==> src/rtl/reg_file_dump.sv <==
// KGP-RISC architectural register file with write-first read ports
// and a valid/ready debug engine that streams all registers out.
module reg_file_dump #(
    parameter int DATA_W = 32,
    parameter int ADDR_W = 5
) (
    input  logic              clk,
    input  logic              rst,
    input  logic              wr_en,
    input  logic [ADDR_W-1:0] wr_addr,
    input  logic [DATA_W-1:0] wr_data,
    input  logic [ADDR_W-1:0] rs_addr,
    output logic [DATA_W-1:0] rs_data,
    input  logic [ADDR_W-1:0] rt_addr,
    output logic [DATA_W-1:0] rt_data,
    input  logic              dump_start,
    output logic              dump_busy,
    output logic              dbg_valid,
    input  logic              dbg_ready,
    output logic [DATA_W-1:0] dbg_data,
    output logic [ADDR_W-1:0] dbg_idx,
    output logic              dbg_last
);

    localparam int NREG = 2 ** ADDR_W;
    localparam logic [ADDR_W-1:0] LAST_IDX = ADDR_W'(NREG - 1);

    localparam logic IDLE   = 1'b0;
    localparam logic STREAM = 1'b1;

    logic [DATA_W-1:0] regs [NREG];
    logic              state;

    logic              wr_hit;
    logic              hshake;
    logic              load_en;
    logic              done;
    logic [ADDR_W-1:0] load_idx;
    logic [DATA_W-1:0] load_val;

    assign wr_hit = wr_en && (wr_addr != '0);

    // Register 0 is hardwired: never written, so it never needs bypass.
    always_ff @(posedge clk) begin
        if (rst) begin
            for (int i = 0; i < NREG; i++) begin
                regs[i] <= '0;
            end
        end else if (wr_hit) begin
            regs[wr_addr] <= wr_data;
        end
    end

    always_comb begin
        rs_data = regs[rs_addr];
        if (rs_addr == '0) begin
            rs_data = '0;
        end else if (wr_hit && (wr_addr == rs_addr)) begin
            rs_data = wr_data;
        end
    end

    always_comb begin
        rt_data = regs[rt_addr];
        if (rt_addr == '0) begin
            rt_data = '0;
        end else if (wr_hit && (wr_addr == rt_addr)) begin
            rt_data = wr_data;
        end
    end

    assign hshake  = (state == STREAM) && dbg_ready;
    assign done    = hshake && (dbg_idx == LAST_IDX);
    assign load_en = ((state == IDLE) && dump_start)
                   || (hshake && (dbg_idx != LAST_IDX));

    always_comb begin
        load_idx = '0;
        if (state == STREAM) begin
            load_idx = dbg_idx + ADDR_W'(1);
        end
    end

    // The word is captured with the same write-first view as the read ports.
    always_comb begin
        load_val = regs[load_idx];
        if (load_idx == '0) begin
            load_val = '0;
        end else if (wr_hit && (wr_addr == load_idx)) begin
            load_val = wr_data;
        end
    end

    always_ff @(posedge clk) begin
        if (rst) begin
            state    <= IDLE;
            dbg_data <= '0;
            dbg_idx  <= '0;
            dbg_last <= 1'b0;
        end else begin
            if (load_en) begin
                state    <= STREAM;
                dbg_data <= load_val;
                dbg_idx  <= load_idx;
                dbg_last <= (load_idx == LAST_IDX);
            end else if (done) begin
                state    <= IDLE;
                dbg_last <= 1'b0;
            end
        end
    end

    assign dbg_valid = (state == STREAM);
    assign dump_busy = (state == STREAM);

endmodule

==> config.mk <==
export PLATFORM = asap7
export DESIGN_NAME = reg_file_dump
export DESIGN_NICKNAME = d
export VERILOG_FILES = /design/src/rtl/reg_file_dump.sv
export SDC_FILE = /design/constraint.sdc
export NUM_CORES = 2
export LEC_CHECK = 0
export BUFFER_PORTS_ARGS = -buffer_cell BUFx3_ASAP7_75t_R
export CAP_MARGIN = 0
export CELL_PAD_IN_SITES_DETAIL_PLACEMENT = 1
export CELL_PAD_IN_SITES_GLOBAL_PLACEMENT = 1
export CORE_MARGIN = 1
export CORE_UTILIZATION = 50
export CORNER = WC
export DETAILED_ROUTE_END_ITERATION = 6
export PLACE_DENSITY_LB_ADDON = 0.1
export RECOVER_POWER = 100
export SKIP_LAST_GASP = 1
export SLEW_MARGIN = 20
export SYNTH_ARGS = -nofsm -noshare
export SYNTH_HDL_FRONTEND = slang
export SYNTH_SLANG_ARGS = --single-unit
==> constraint.sdc <==
# times in ps, capacitances in fF
create_clock -name clk -period 605 [get_ports clk]
set_input_delay 0 -clock clk [delete_from_list [all_inputs] [get_ports clk]]
set_output_delay 0 -clock clk [all_outputs]
set_load 5 [all_outputs]
==> flow_summary.yaml <==
placed_design:
  numPortBuffers: 155
  placed_cells: 9350
  gp_congestion: 0.651
  hpwl_mm: 31.4
clock_tree:
  clk_pin_slew_ps: 22
  clock_latency_ps: 137
  cts_buffer_depth: 3
  cts_sinks: 1031
  cts_tree: "built"
  cts-root-buf: "BUFx16f"
  htreeDepth: 3
  cts_buffers: 68
route:
  dr_wl_m4_mm: 9.33
  drc: 0
  dr.pass1.iters: 5
  finalWirelength_mm: 48.6
  antenna_left: 0
  wire_per_inst_um: 4.93
  wl_m2_mm: 14.1
  drt-initial-drc-count: 3194
  vias_per_cell: 10.7
  detailroute.via_count: 105000
  wl_m3_mm: 22.9
power:
  p_int_mw: 3.06
  pwr-share-seq_pct: 38.8
  leakagePower_nw: 17100
  p_sw_mw: 1.18
  peakVddDrop_uv: 2700
  swShare_pct: 27.7
  power.density_nw_per_um2: 3660
  pwr-share-clk_pct: 40.8
  combinationalPowerShare_pct: 20.4
worst_setup_path:
  crit_path_end_kind: "register"
  crit_buf_inv: 6
  critPathRequiredTime_ps: 709
  cp_slowest_cell: "BUFx2"
  crit_family: "buffers and inverters"
  critPathMaxStageDelay_ps: 127
  worstSetupStartpointType: "primary input"
  path_max_fanout: 26
  path_cells: "BUFx2 > BUFx4f > BUFx2 > INVx1 > AND2x2 > AND4x1 > BUFx3 > NAND2x1 > BUFx5 > OA21x2"
  worst-setup-path-type: "in -> reg"
  path_common_cell: "BUFx2"
  arrival_ps: 770
final_layout:
  fillerInstances: 15400
  area_growth_pct: 6.69
  drive_gt1_share_pct: 40.1
  diodes: 0
  postLayoutCoreUtil_pct: 53.7
  final-instance-count-excl-fill: 9862
  fin_nets: 9432
synthesis:
  synth_flop_cell: "DFFHQNx1"
  synthesis.area_um2: 1090
  async_flop_share_pct: 0
  ys_types: 43
  netlist_instances: 9363
  ys_seq_area_share_pct: 27.6
  avgSynthCellArea_um2: 0.116
  yosysWarnings: 1
  synth.net_count: 9415
  ys_seq_elements: 1031
sta:
  fin_crit_sh_pct: 110
  finalCriticalPeriod_ps: 666
  slew_violations: 370
  worst_slew_pin_slew_ps: 505
  setup_viol_count_final: 378
  hold_viol: 0
  clock.fmax_mhz: 1500
  final.setup.worst_slack_ps: -60.9
  relSlewSlack_pct: -57.7
  final.setup_skew_ps: 12.6
  rsz0062_at_grt: "true"
floorplan:
  die_y_um: 48.7
  initial_utilization_pct: 50.3
  rows: 172
  die_w_um: 48.7
  core_um2: 2170
  io_pins: 156
  die_area_um2: 2370
global_route:
  grt_pass1_wl_mm: 64.2
  grt.overflow.total: 0
  grtUsageTotal_pct: 23.2
  grt_max_degree: 112
  grt_pass1_vias: 87100
flow_run:
  max_cap_viol_count: 0
run_status:
  status: "finished, violations left"
  violations: "max-slew violations, negative setup slack"
worst_hold_path:
  min_path_type: "in -> reg"
## synth_stat cells (49+ instances only)
| library cell | count | area [µm²] |
|---|---|---|
| BUFx2 | 1123 | 81.9 |
| OA21x2 | 1109 | 113 |
| OA211x2 | 1077 | 126 |
| DFFHQNx1 | 1031 | 301 |
| NAND2x1 | 986 | 86.3 |
| OAI21x1 | 752 | 87.7 |
| INVx1 | 691 | 30.2 |
| OR3x1 | 542 | 47.4 |
| AO21x1 | 511 | 44.7 |
| AO32x1 | 399 | 46.5 |
| AND3x1 | 268 | 23.4 |
| AND2x2 | 145 | 12.7 |
| AO221x1 | 130 | 19.0 |
| AO22x1 | 114 | 15.0 |
| NOR2x1 | 101 | 8.84 |
| OR2x2 | 88 | 7.70 |
| OR4x1 | 54 | 5.51 |
| BUFx3 | 49 | 4.29 |
## registers in the layout, indices dropped and copies added (netlist names)
| name | count |
|---|---|
| dbg_data | 32 |
| dbg_idx | 5 |
| dbg_last | 1 |
| dbg_valid | 1 |
| regs | 992 |
## metal layers
layer	global-route usage (%)	part of all wire (%)
M7	0.109	0.070
M6	0.512	0.32
M5	6.10	4.3
M4	12.4	19
M3	46.6	47
M2	48.2	29
## what timing repair did
action | 4_1_cts | 5_1_grt
hold buffers | 119 | 2
cloned | 0 | 7
endpoints found under the hold margin | 978 | 7
pin swaps | 79 | 74
gates resized for setup | 43 | 89
setup buffers | 174 | 78
setup endpoints to repair | 59 | 67
## area by class of cell
cell class | instances | area [µm²] | share of cell area [%]
repair buffers | 1126 | 107 | 9.19
well taps | 431 | 12.6 | 1.08
clock buffers | 107 | 37.3 | 3.21
clock inverters | 14 | 1.47 | 0.127
flip-flops and latches | 1031 | 301 | 25.9
inverters | 692 | 31.0 | 2.66
multi-input cells | 6461 | 673 | 57.9
## power by group through the flow
| stage | clock, mW | sequential, mW | combinational [mW] |
|---|---|---|---|
| detailed placement | 0 | 1.71 | 0.805 |
| global route | 1.77 | 1.65 | 0.875 |
| finish | 1.74 | 1.65 | 0.868 |
| floorplan | 0 | 1.70 | 0.606 |
| CTS | 1.72 | 1.65 | 0.829 |
| global placement | 0 | 1.70 | 0.798 |
## worst paths after layout
path         slack [ps]                         to  cells past startpoint                startpoint
max                 -61  regs[20][7]$_SDFFCE_PN0P_                     10                       rst
min                  16  regs[9][11]$_SDFFCE_PN0P_                      5                wr_addr[2]
max reg2reg         -38   dbg_data[0]$_SDFFE_PP0P_                      9   dbg_idx[0]$_SDFFE_PP0P_
min reg2reg         100   dbg_data[2]$_SDFFE_PP0P_                      2  dbg_data[2]$_SDFFE_PP0P_
## cells in the final DEF (no fill, tap or decap), types with 253 or more instances in the layout
cell type | Yosys | routed
NAND2x1 | 986 | 986
OA211x2 | 1077 | 1077
BUFx2 | 1123 | 617
AO32x1 | 399 | 399
OAI21x1 | 752 | 752
AO21x1 | 511 | 503
AND3x1 | 268 | 253
OA21x2 | 1109 | 1109
INVx1 | 691 | 676
DFFHQNx1 | 1031 | 1027
OR3x1 | 542 | 542
## cell families (layout without fill, tap and decap cells)
group | after synthesis | count (layout) | share of synthesized area [%]
AND/OR/NAND/NOR | 2220 | 2220 | 18.0
AO/OA/AOI/OAI | 4222 | 4222 | 43.4
buffers and inverters | 1871 | 1939 | 10.8
XOR/XNOR | 19 | 19 | 0.282
flip-flops | 1031 | 1031 | 27.6
## worst register-to-register path: cells and delay by family (launching register included)
family | cells | stage delay [ps]
compound gates | 5 | 216
buf+inv | 4 | 289
flops | 1 | 128
## metrics by stage
stage               power, mW  hold slack [ps]  TNS [ps]  worst slack (ps)  area, µm²
floorplan                2.31             13.2         0              26.2       1090
global placement         2.50             52.2     -87.6             -17.5       1090
detailed placement       2.51             51.7      -109             -20.8       1090
CTS                      4.21            0.118      -284             -33.7       1150
global route             4.30             12.2     -2791             -37.1       1160
finish                   4.26             16.4     -9006             -60.9       1160
(Power assumes the default switching activity.)
